File: config.mk
export PLATFORM = ihp-sg13g2
export DESIGN_NAME = seven_seg_scanner
export DESIGN_NICKNAME = d
export VERILOG_FILES = /design/src/rtl/seven_seg_scanner.sv
export SDC_FILE = /design/constraint.sdc
export NUM_CORES = 1
export LEC_CHECK = 0
export BUFFER_PORTS_ARGS = -buffer_cell sg13g2_buf_2
export CAP_MARGIN = 20
export CORE_MARGIN = 20
export CORE_UTILIZATION = 30
export DETAILED_ROUTE_END_ITERATION = 16
export SETUP_SLACK_MARGIN = 0.15
export SLEW_MARGIN = 20
export SYNTH_ARGS = -nofsm -noshare
export SYNTH_HDL_FRONTEND = slang
export SYNTH_SLANG_ARGS = --single-unit
File: constraint.sdc
create_clock -name clock -period 1.5 [get_ports clock]
set_input_delay 0.3 -clock clock [delete_from_list [all_inputs] [get_ports clock]]
set_output_delay 0.3 -clock clock [all_outputs]
set_load 0.05 [all_outputs]
File: src/rtl/seven_seg_scanner.sv
// seven_seg_scanner: binary-to-BCD converter plus multiplexed seven-segment scan driver (optional blink via SEVEN_SEG_BLINK_EN)
module seven_seg_scanner #(
  parameter int NUM_DIGITS  = 4,
  parameter int VALUE_WIDTH = 14,
  parameter int REFRESH_DIV = 100000
`ifdef SEVEN_SEG_BLINK_EN
  , parameter int BLINK_SLOTS = 256
`endif
) (
  input  logic                   clock,
  input  logic                   reset,
  input  logic [VALUE_WIDTH-1:0] value,
  input  logic                   value_valid,
  output logic                   ready,
  input  logic [NUM_DIGITS-1:0]  digit_en,
  input  logic [NUM_DIGITS-1:0]  dp_in,
  input  logic                   blank_leading,
`ifdef SEVEN_SEG_BLINK_EN
  input  logic [NUM_DIGITS-1:0]  blink_mask,
`endif
  output logic                   overflow,
  output logic [NUM_DIGITS-1:0]  an,
  output logic [6:0]             seg,
  output logic                   dp
);
  localparam int BCD_DIGITS = (VALUE_WIDTH + 2) / 3;
  localparam int SD = BCD_DIGITS > NUM_DIGITS ? BCD_DIGITS : NUM_DIGITS;
  localparam int SW = 4 * SD;
  localparam int DW = 4 * NUM_DIGITS;
  localparam int IW = NUM_DIGITS > 1 ? $clog2(NUM_DIGITS) : 1;
  localparam int PW = $clog2(REFRESH_DIV);
  localparam int CW = $clog2(VALUE_WIDTH + 1);

  typedef enum logic [1:0] {IDLE, SHIFT, COMMIT} state_t;

  state_t                 state;
  logic [VALUE_WIDTH-1:0] sh;
  logic [SW-1:0]          scratch;
  logic [SW-1:0]          adj;
  logic [CW-1:0]          bit_cnt;
  logic [DW-1:0]          bcd;
  logic                   ovf_next;
  logic [PW-1:0]          pre;
  logic [IW-1:0]          idx;
  logic [IW-1:0]          nidx;
  logic                   wrap;
  logic [NUM_DIGITS-1:0]  upper_zero;
  logic                   z;
  logic [3:0]             nib;
  logic                   blank;
  logic                   blink_hide;

  function automatic logic [6:0] enc(input logic [3:0] d);
    case (d)
      4'd0:    enc = 7'b1000000;
      4'd1:    enc = 7'b1111001;
      4'd2:    enc = 7'b0100100;
      4'd3:    enc = 7'b0110000;
      4'd4:    enc = 7'b0011001;
      4'd5:    enc = 7'b0010010;
      4'd6:    enc = 7'b0000010;
      4'd7:    enc = 7'b1111000;
      4'd8:    enc = 7'b0000000;
      4'd9:    enc = 7'b0010000;
      default: enc = 7'b1111111;
    endcase
  endfunction

  // Double-dabble correction: add 3 to every scratch nibble that is 5 or more before the shift
  always_comb begin
    adj = scratch;
    for (int i = 0; i < SD; i++)
      adj[i*4 +: 4] = scratch[i*4 +: 4] >= 4'd5 ? scratch[i*4 +: 4] + 4'd3 : scratch[i*4 +: 4];
  end

  // Any nonzero nibble above the displayed ones means the value does not fit on the display
  always_comb begin
    ovf_next = 1'b0;
    for (int i = NUM_DIGITS; i < SD; i++)
      ovf_next = ovf_next | (|scratch[i*4 +: 4]);
  end

  // Converter FSM: capture, shift one bit per cycle, then commit the result in one step
  always_ff @(posedge clock) begin
    if (reset) begin
      state    <= IDLE;
      ready    <= 1'b1;
      sh       <= '0;
      scratch  <= '0;
      bit_cnt  <= '0;
      bcd      <= '0;
      overflow <= 1'b0;
    end else begin
      case (state)
        IDLE: if (value_valid && ready) begin
          sh      <= value;
          scratch <= '0;
          bit_cnt <= '0;
          ready   <= 1'b0;
          state   <= SHIFT;
        end
        SHIFT: begin
          scratch <= {adj[SW-2:0], sh[VALUE_WIDTH-1]};
          sh      <= sh << 1;
          bit_cnt <= bit_cnt + 1'b1;
          if (bit_cnt == CW'(VALUE_WIDTH - 1)) state <= COMMIT;
        end
        COMMIT: begin
          bcd      <= scratch[DW-1:0];
          overflow <= ovf_next;
          ready    <= 1'b1;
          state    <= IDLE;
        end
        default: state <= IDLE;
      endcase
    end
  end

  // upper_zero[i] is set when nibbles i..NUM_DIGITS-1 are all zero
  always_comb begin
    z = 1'b1;
    upper_zero = '0;
    for (int i = NUM_DIGITS - 1; i >= 0; i--) begin
      z = z & (bcd[i*4 +: 4] == 4'd0);
      upper_zero[i] = z;
    end
  end

`ifdef SEVEN_SEG_BLINK_EN
  localparam int BW = BLINK_SLOTS > 1 ? $clog2(BLINK_SLOTS) : 1;
  logic          blink_on;
  logic [BW-1:0] blink_cnt;

  // Blink phase flips after BLINK_SLOTS complete scans and starts in the visible phase
  always_ff @(posedge clock) begin
    if (reset) begin
      blink_on  <= 1'b1;
      blink_cnt <= '0;
    end else if (wrap && idx == IW'(NUM_DIGITS - 1)) begin
      blink_cnt <= blink_cnt == BW'(BLINK_SLOTS - 1) ? '0 : blink_cnt + 1'b1;
      if (blink_cnt == BW'(BLINK_SLOTS - 1)) blink_on <= ~blink_on;
    end
  end

  assign blink_hide = !blink_on && blink_mask[nidx];
`else
  assign blink_hide = 1'b0;
`endif

  assign wrap  = pre == PW'(REFRESH_DIV - 1);
  assign nidx  = idx == IW'(NUM_DIGITS - 1) ? '0 : idx + 1'b1;
  assign nib   = bcd[nidx*4 +: 4];
  assign blank = !digit_en[nidx] || (!overflow && blank_leading && nidx != '0 && upper_zero[nidx]) || blink_hide;

  // Scan: prescaler wrap advances the digit and loads an/seg/dp for the new digit together
  always_ff @(posedge clock) begin
    if (reset) begin
      pre <= '0;
      idx <= '0;
      an  <= '1;
      seg <= 7'b1111111;
      dp  <= 1'b1;
    end else begin
      pre <= wrap ? '0 : pre + 1'b1;
      if (wrap) begin
        idx <= nidx;
        an  <= blank ? '1 : ~(NUM_DIGITS'(1) << nidx);
        seg <= blank ? 7'b1111111 : overflow ? 7'b0111111 : enc(nib);
        dp  <= blank ? 1'b1 : ~dp_in[nidx];
      end
    end
  end
endmodule

==> out/summary.txt, run 1 <==
Total number of vias: 3686
Reg clk slew, reported paths: 30 ps
Vias in the first global route: 3839
Leakage: 1110 nW
Startpoint Class: flop
CP peak stage delay: 230 ps
Post-synthesis mux area share: 2.71%
Core Util, Final: 37.3%
Post-route setup TNS: 0 ps
Distinct cell type count of the synthesized netlist: 31
Drt pass-1 iters: 4
Violated checks: fanout limit
Worst setup margin: 242 ps
Total Power: 5.81 mW
Hold WC Path Type: input port to flop
Unrepaired setup endpoints after global routing: yes
CTS tree: done
Clock period minus worst slack: 1260 ps
Non-Filler Instances: 676
Pins over their fanout limit: 1
Xor and xnor area share after synthesis: 4.13%
Final period util: 83.9%
Clock root cell: buf_8
DP Area: 9300 um^2
Mean area per synthesized cell: 16.1 um^2
H-tree depth: 4
Worst slack at placement: 138 ps
Largest net degree at the start of global routing: 17
DP HPWL: 10700 um
Initial Util: 31.0%
Die area: 43100 um^2
Setup CP Type: flop to flop
Setup violations, final: 0
Clock Skew: 5.09 ps
Final Hold Viols: 0
CP max FO: 6
Largest family of logic cells by synthesized area: simple AND/OR/NAND/NOR gates
Vias per cell: 5.45
Sequential share of the synthesized area: 51.7%
Compound-Gate Fraction of Synth Area: 13.1%
Synth-to-Final Area Change: 20.2%
Clock buffer count from CTS: 17
Initial antenna violation count: 0
Worst vdd ir: 13.2 mV
Most frequent cells in the layout: dfrbpq_1 (89), tiehi (89), nand2_1 (79)
Clock Sinks: 89
Remaining DRCs: 0
Fmax: 0.795 GHz
PD cells: 573 nW/um^2
Simple-gate share of the synthesized area: 22.2%
Worst hold slack: 221 ps
PortBufs: 39
Antenna cells: 0
Post-route ant nets: 0
Slowest CP cell: or3_1
Top_reg_cell synth: dfrbpq_1
CP arrival: 1430 ps
First-pass GRT wire length: 22700 um
Post-Syn Instances: 525
Clock buffer depth: 2
CP required: 1670 ps
Per-cell routed wire length: 20.5 um
Floorplan row count: 43
Crit path cell chain: and4_1, nand4_1, or3_1, nor3_2, a21oi_1
Slew headroom: 85.4%
Hold_buf cts: 0
Synth warn: 1
Routability Congestion: 0.468
Seq cells post-synth: 89
Fraction of layout cells with a size suffix above 1: 9.91%
Fin nets: 697
Slew Viols, Final: 0
Fillers: 1742
CP bufs+invs: 0
Die Y: 208 um
Max Cap Violations: 0
Core ar.: 27200 um^2
Cell area after layout: 10100 um^2
Die width: 208 um
Critical path endpoint category: flop
Worst-skew pair later-pin latency: 300 ps
DRT Wirelength: 13900 um
Cell family with most CP delay: simple AND/OR/NAND/NOR gates
GRT Total Usage: 4.55%
Inst Count DP: 647
Slew @ Worst Pin: 367 ps
Syn Std Cell Area: 8430 um^2
I/O pin count: 40
DR iter-0 viols: 122
Tap cells: 0
Status: complete, but fails checks
Total grt overflow: 0
## worst paths after layout
check | startpoint | end | slack [ps] | depth (start not counted)
setup reg to reg | pre[1]$_SDFF_PP0_ | an[2]$_SDFFE_PP1P_ | 240 | 5
hold reg to reg | dp$_SDFFE_PP1P_ | dp$_SDFFE_PP1P_ | 300 | 2
hold / removal | value[0] | sh[0]$_SDFFE_PP0P_ | 220 | 3
setup / recovery | pre[1]$_SDFF_PP0_ | an[2]$_SDFFE_PP1P_ | 240 | 5
## cells in the mapped netlist, types with 2 or more instances
library cell   n  area (um^2)
or2_1          7         63.5
nor2b_1        7         63.5
buf_8          4         94.3
nor2_1        73          530
dfrbpq_1      89         4360
nand4_1        9         98.0
or3_1          2         25.4
nand2b_1       6         54.4
nand3_1       13          118
xor2_1        12          174
mux4_1         6          229
xnor2_1       12          174
a21o_1         2         25.4
o21ai_1       28          254
nand3b_1       2         25.4
buf_2          7         63.5
a21oi_1       76          689
nor3_1        14          127
and2_1         6         54.4
buf_1         32          232
nor4_1         4         43.5
and4_1         3         43.5
nand2_1       79          573
buf_4          4         58.1
inv_1         12         65.3
a22oi_1       11          119
## metal layers
layer / wire [um] / track usage (%)
Metal2: 7370 / 10.9
Metal3: 6430 / 7.68
Metal4: 94 / 0
Metal5: 0 / 0
## report_power, final
part           switching [mW]  internal [mW]  total (mW)
clock                   0.736           1.61        2.35
combinational           0.147         0.0740       0.221
sequential             0.0204           3.22        3.24
total                   0.904           4.90        5.81
## timing repair
action,in CTS,in global routing
setup endpoints to repair,8,25
pin swaps,1,2
resized for setup,0,4
cloned,0,0
setup buffers,2,3
## cells by family (layout without fill, tap and decap cells)
family	after synthesis	count (layout)
buffers and inverters	59	122
DFF	89	89
muxes	6	6
and+or+nand+nor	228	228
other	1	89
AOI/OAI and AO/OA	118	118
xor gates and xnor gates	24	24
## state kept, by name (all words and copies together), names as in the netlist
signal,count
idx,2
scratch,20
sh,14
ready,1
bit_cnt,4
seg,7
overflow,1
an,4
dp,1
bcd,16
pre,17
state,2
## tightest hold or removal path, cell delays in order
cell     delay, ps
buf_2           60
a22oi_1         70
nor2_1          40
## cell type report
cell class / instances / area [um^2] / area share [%]
clock inverters: 7 / 38.1 / 0.376
inverters: 12 / 65.3 / 0.645
repair buffers: 86 / 724 / 7.15
tie cells: 89 / 646 / 6.38
multi-input cells: 376 / 3550 / 35.0
clock buffers: 17 / 749 / 7.40
flip-flops and latches: 89 / 4360 / 43.0
Power figures use the tool's default switching activity.
==> inputs of run 2 (changes only) <==
- clock period: 1.5 -> 1.29 ns (I/O delays scaled with it)
==> out/summary.txt, run 2 (same netlist as run 1, synthesis figures left out) <==
Status: complete, but fails checks
Violated checks: fanout limit
Slew @ Worst Pin: 321 ps (-45.4 ps)
Fin nets: 718 (+3.0%)
Cell family with most CP delay: simple AND/OR/NAND/NOR gates
PD cells: 655 nW/um^2 (+14%)
Total grt overflow: 0 (unchanged)
CP arrival: 1340 ps (-90 ps)
CP peak stage delay: 200 ps (-30 ps)
First-pass GRT wire length: 23100 um (+1.5%)
Total number of vias: 3745 (+1.6%)
Slew Viols, Final: 0 (unchanged)
Metal3 WL: 6370 um (-0.90%)
Worst hold slack: 176 ps (-45.6 ps)
Core ar.: 27200 um^2 (unchanged)
Per-cell routed wire length: 20.5 um (-0.24%)
Initial Util: 31.0% (unchanged)
Inst Count DP: 649 (+0.31%)
DP HPWL: 10800 um (+1.4%)
CP max FO: 6 (unchanged)
Drt pass-1 iters: 4 (unchanged)
Clock root cell: buf_8
Non-Filler Instances: 705 (+4.3%)
Die Y: 208 um (unchanged)
Tap cells: 0 (unchanged)
Reg clk slew, reported paths: 30 ps (about the same)
Max Cap Violations: 0 (unchanged)
Top reg by flops: scratch
Leading cell type in the layout, fill and taps excluded: tiehi
Slowest CP cell: nor3_2
Worst vdd ir: 7.64 mV (-42%)
Leakage: 1090 nW (-1.9%)
Slew headroom: 87.2% (+1.8 points)
DRT Wirelength: 14500 um (+4.0%)
Hold_buf cts: 0 (unchanged)
Vias in the first global route: 3862 (+0.60%)
Clock buffer depth: 2 (unchanged)
Unrepaired setup endpoints after global routing: yes
Clock period minus worst slack: 1180 ps (-82.4 ps)
Fmax: 0.851 GHz (+7.0%)
Metal2 Wirelength: 7910 um (+7.3%)
Initial antenna violation count: 0 (unchanged)
PortBufs: 39 (unchanged)
Clock Skew: 5.08 ps (-0.00883 ps)
DR WL Metal4: 172 um (+83%)
H-tree depth: 4 (unchanged)
CP required: 1460 ps (-210 ps)
Antenna cells: 0 (unchanged)
Die width: 208 um (unchanged)
Worst-skew pair later-pin latency: 300 ps (about the same)
CTS tree: done
Vias per cell: 5.31 (-2.6%)
Pins over their fanout limit: 1 (unchanged)
Post-route setup TNS: 0 ps (unchanged)
Fraction of layout cells with a size suffix above 1: 13.0% (+3.1 points)
Setup violations, final: 0 (unchanged)
Remaining DRCs: 0 (unchanged)
Critical path endpoint category: flop
Clock buffer count from CTS: 17 (unchanged)
DR iter-0 viols: 119 (-2.5%)
Post-route ant nets: 0 (unchanged)
Most frequent cells in the layout: tiehi (89), dfrbpq_1 (82), nand2_1 (79)
Hold WC Path Type: input port to flop
Floorplan row count: 43 (unchanged)
Final Hold Viols: 0 (unchanged)
Die area: 43100 um^2 (unchanged)
Final period util: 91.1% (+7.3 points)
Largest net degree at the start of global routing: 17 (unchanged)
Clock Sinks: 89 (unchanged)
Core Util, Final: 38.6% (+1.3 points)
Crit path cell chain: and4_1, nand4_1, buf_2, or3_1, nor3_2, a21oi_1
Startpoint Class: flop
Largest register FFs: 20 (unchanged)
Routability Congestion: 0.473 (+1.0%)
Largest regs: scratch x20, pre x17, bcd x16
CP bufs+invs: 1 (+1)
Setup CP Type: flop to flop
I/O pin count: 40 (unchanged)
GRT Total Usage: 4.71% (+0.16 points)
Synth-to-Final Area Change: 24.3%
## run 2: path summary, 6_finish.rpt
| path | startpoint | to | slack (ps) | cells after the start |
|---|---|---|---|---|
| setup / recovery | pre[0]$_SDFF_PP0_ | an[1]$_SDFFE_PP1P_ | 110 | 6 |
| hold / removal | value[0] | sh[0]$_SDFFE_PP0P_ | 180 | 3 |
| setup reg to reg | pre[0]$_SDFF_PP0_ | an[1]$_SDFFE_PP1P_ | 110 | 6 |
| hold reg to reg | dp$_SDFFE_PP1P_ | dp$_SDFFE_PP1P_ | 300 | 2 |
## run 2: timing repair
action / 4_1_cts / 5_1_grt
setup buffers: 12 / 12
setup endpoints to repair: 41 / 44
pin swaps: 11 / 14
hold endpoints to repair: 0 / 0
resized for setup: 11 / 13
## run 2: worst reg2reg max path, stage by stage (launching register included)
cell and delay (ps):
dfrbpq_2 180, and4_1 190, nand4_1 100, buf_2 110
or3_1 150, nor3_2 200, a21oi_1 110
## run 2: area by class of cell
class                      instances  area, um^2
clock buffer                      25         807
clock inverter                     7        38.1
fill                            1729       16700
inverter                          12        67.1
multi-input combinational        376        3590
sequential                        89        4370
tie                               89         646
timing repair buffer             107         956
## run 2: report_power, final
group          switching [mW]  internal (mW)
sequential             0.0214           3.75
combinational           0.182          0.100
clock                   0.875           1.94
total                    1.08           5.79
## run 2: layer usage
metal	track usage (%)	up-vias	share of wire, %
Metal2	11.7	1605	55
Metal1	-	2101	-
Metal5	0	-	0
Metal4	0	0	1.2
Metal3	7.60	39	44
## run 2: stage by stage
| stage | power [mW] | instance area [um^2] | setup slack, ps |
|---|---|---|---|
| after floorplan | 3.97 | 9080 | 130 |
| after global placement | 4.07 | 9360 | 49.2 |
| after detailed placement | 4.07 | 9360 | 18.3 |
| after CTS | 6.91 | 10300 | 131 |
| after global routing | 7.08 | 10500 | 42.0 |
| final | 6.87 | 10500 | 115 |
==> inputs of run 3 (changes only) <==
- CELL_PAD_IN_SITES_DETAIL_PLACEMENT: unset -> 1
- CELL_PAD_IN_SITES_GLOBAL_PLACEMENT: unset -> 2
- PLACE_DENSITY_LB_ADDON: unset -> 0.1
==> out/summary.txt, run 3 (same netlist as run 1, synthesis figures left out) <==
Largest regs: scratch x20, pre x17, bcd x16
Clk pwr share: 41.2% (+0.2 points)
Most frequent cells in the layout: tiehi (89), dfrbpq_1 (84), nand2_1 (79)
Die width: 208 um (unchanged)
Antenna cells: 0 (unchanged)
Clock buffer count from CTS: 17 (unchanged)
Comb pwr share: 4.5% (+0.4 points)
Multi-input combinational cell area: 3650 um^2 (+1.7%)
Startpoint Class: flop
DRT Wirelength: 16600 um (+15%)
First-pass GRT wire length: 26600 um (+15%)
Leading cell type in the layout, fill and taps excluded: tiehi
Slew Viols, Final: 0 (unchanged)
Setup CP Type: flop to flop
Worst hold slack: 147 ps (-28.4 ps)
Gr busiest metal: Metal2
Clock Sinks: 89 (unchanged)
Tap cells: 0 (unchanged)
Die area: 43100 um^2 (unchanged)
Worst slack at placement: -43.0 ps (-61.3 ps)
DR WL Metal4: 110 um (-36%)
Sequential cell area: 4370 um^2 (about the same)
Clock buffer depth: 2 (unchanged)
Unrepaired setup endpoints after global routing: yes
Fin nets: 723 (+0.70%)
CP max FO: 5 (-1)
Largest net degree at the start of global routing: 17 (unchanged)
CTS tree: done
Pins over their fanout limit: 1 (unchanged)
Sequential power share: 54.2% (-0.7 points)
Sw Share: 16.3% (+0.63 points)
PD cells: 651 nW/um^2 (-0.62%)
Clock root cell: buf_8
NetSw: 1.13 mW (+5.2%)
Worst R2R Path Depth: 5 (-1)
Total grt overflow: 0 (unchanged)
Routability Congestion: 0.477 (+0.87%)
Metal4 usage: 0% (unchanged)
Worst vdd ir: 9.25 mV (+21%)
DP HPWL: 12700 um (+17%)
DR iter-0 viols: 150 (+26%)
Post-route ant nets: 0 (unchanged)
Initial antenna violation count: 0 (unchanged)
Non-Filler Instances: 710 (+0.71%)
Fmax: 0.856 GHz (+0.65%)
Worst setup margin: 122 ps (+7.58 ps)
Initial Util: 31.0% (unchanged)
Max Cap Violations: 0 (unchanged)
Setup violations, final: 0 (unchanged)
I/O pin count: 40 (unchanged)
Fraction of layout cells with a size suffix above 1: 16.1% (+3.0 points)
Critical path endpoint category: flop
Final period util: 90.5% (-0.59 points)
Hold WC Path Type: input port to flop
Core ar.: 27200 um^2 (unchanged)
GRT Total Usage: 5.43% (+0.72 points)
CP arrival: 1350 ps (about the same)
Total number of vias: 3794 (+1.3%)
Internal cell power: 5.81 mW (+0.39%)
Vias in the first global route: 4171 (+8.0%)
Hold_buf cts: 0 (unchanged)
Drt pass-1 iters: 4 (unchanged)
Floorplan row count: 43 (unchanged)
Worst Hold Depth: 2 (-1)
Leakage: 1020 nW (-6.2%)
Violated checks: fanout limit
Vias per cell: 5.34 (+0.59%)
Clock period minus worst slack: 1170 ps (-7.58 ps)
Reg clk slew, reported paths: 30 ps (about the same)
Slew headroom: 91.6% (+4.4 points)
Die Y: 208 um (unchanged)
Slew @ Worst Pin: 211 ps (-110 ps)
Inst Count DP: 659 (+1.5%)
Remaining DRCs: 0 (unchanged)
Largest register FFs: 20 (unchanged)
Fillers: 1936 (+12%)
CP required: 1470 ps (about the same)
Top reg by flops: scratch
GR Layer Usage Metal3: 8.62% (+1.0 points)
Status: complete, but fails checks
Synth-to-Final Area Change: 26.5%
Metal3 WL: 7330 um (+15%)
PortBufs: 39 (unchanged)
Metal2 Wirelength: 9200 um (+16%)
Worst-skew pair later-pin latency: 300 ps (about the same)
Clock Skew: 8.90 ps (+3.82 ps)
Final Hold Viols: 0 (unchanged)
Per-cell routed wire length: 23.4 um (+14%)
H-tree depth: 4 (unchanged)
Metal2 Usage GRT: 13.6% (+2.0 points)
[run 3: cell types whose count changed in the layout (fill, tap and decap cells not counted), moves of 2 or more]
cell | previous run | this run
buf_2 | 47 | 57
buf_1 | 60 | 54
a21oi_2 | 2 | 6
dfrbpq_1 | 82 | 84
dfrbpq_2 | 7 | 5
nor2_1 | 72 | 62
a21oi_1 | 74 | 70
buf_4 | 4 | 2
nor2_2 | 1 | 11
buf_16 | 16 | 18
[run 3: power by group through the flow]
stage | Sequential, mW | Combinational, mW | Clock (mW)
final | 3.77 | 0.316 | 2.86
after global routing | 3.77 | 0.357 | 3.06
after CTS | 3.77 | 0.292 | 2.94
after detailed placement | 3.80 | 0.285 | 0
after global placement | 3.80 | 0.282 | 0
after floorplan | 3.80 | 0.173 | 0
[run 3: final cells by class]
type | instances | area share, %
clock inverter | 7 | 0.357
sequential | 89 | 41.0
inverter | 12 | 0.612
timing repair buffer | 112 | 10.2
tie | 89 | 6.06
multi-input combinational | 376 | 34.2
clock buffer | 25 | 7.57
[run 3: final timing paths]
path | from | endpoint | slack [ps]
worst max-delay path | idx[1]$_SDFFE_PP0P_ | seg[3]$_SDFFE_PP1P_ | 120
worst min-delay path | reset | idx[1]$_SDFFE_PP0P_ | 150
worst max register to register | idx[1]$_SDFFE_PP0P_ | seg[3]$_SDFFE_PP1P_ | 120
worst min register to register | bcd[0]$_SDFFE_PP0P_ | bcd[0]$_SDFFE_PP0P_ | 300
[run 3: through the flow]
stage                     total power [mW]  util (%)  TNS, ps  area, um^2
after global routing                  7.18      39.3        0       10700
after CTS                             7.00      38.5        0       10400
after global placement                4.08      34.7     -109        9420
after detailed placement              4.09      34.7     -301        9420
final                                 6.95      39.3        0       10700
after floorplan                       3.97         -        0        9080
[run 3: what timing repair did]
| action | 4_1_cts | 5_1_grt |
|---|---|---|
| setup endpoints to repair | 30 | 50 |
| gates resized for setup | 18 | 31 |
| endpoints found under the hold margin | 0 | 0 |
| setup buffers | 13 | 6 |
| pin swaps | 11 | 18 |
[run 3: per-layer routing]
layer	up-vias	share of wire [%]
Metal5	-	0
Metal4	0	0.66
Metal3	24	44
Metal2	1653	55
Metal1	2117	-
[run 3: critical path, stage by stage (launching register included)]
cell,delay (ps)
dfrbpq_2,230
mux4_1,270
o21ai_1,150
nand2b_1,140
nor4_2,160
o21ai_1,90
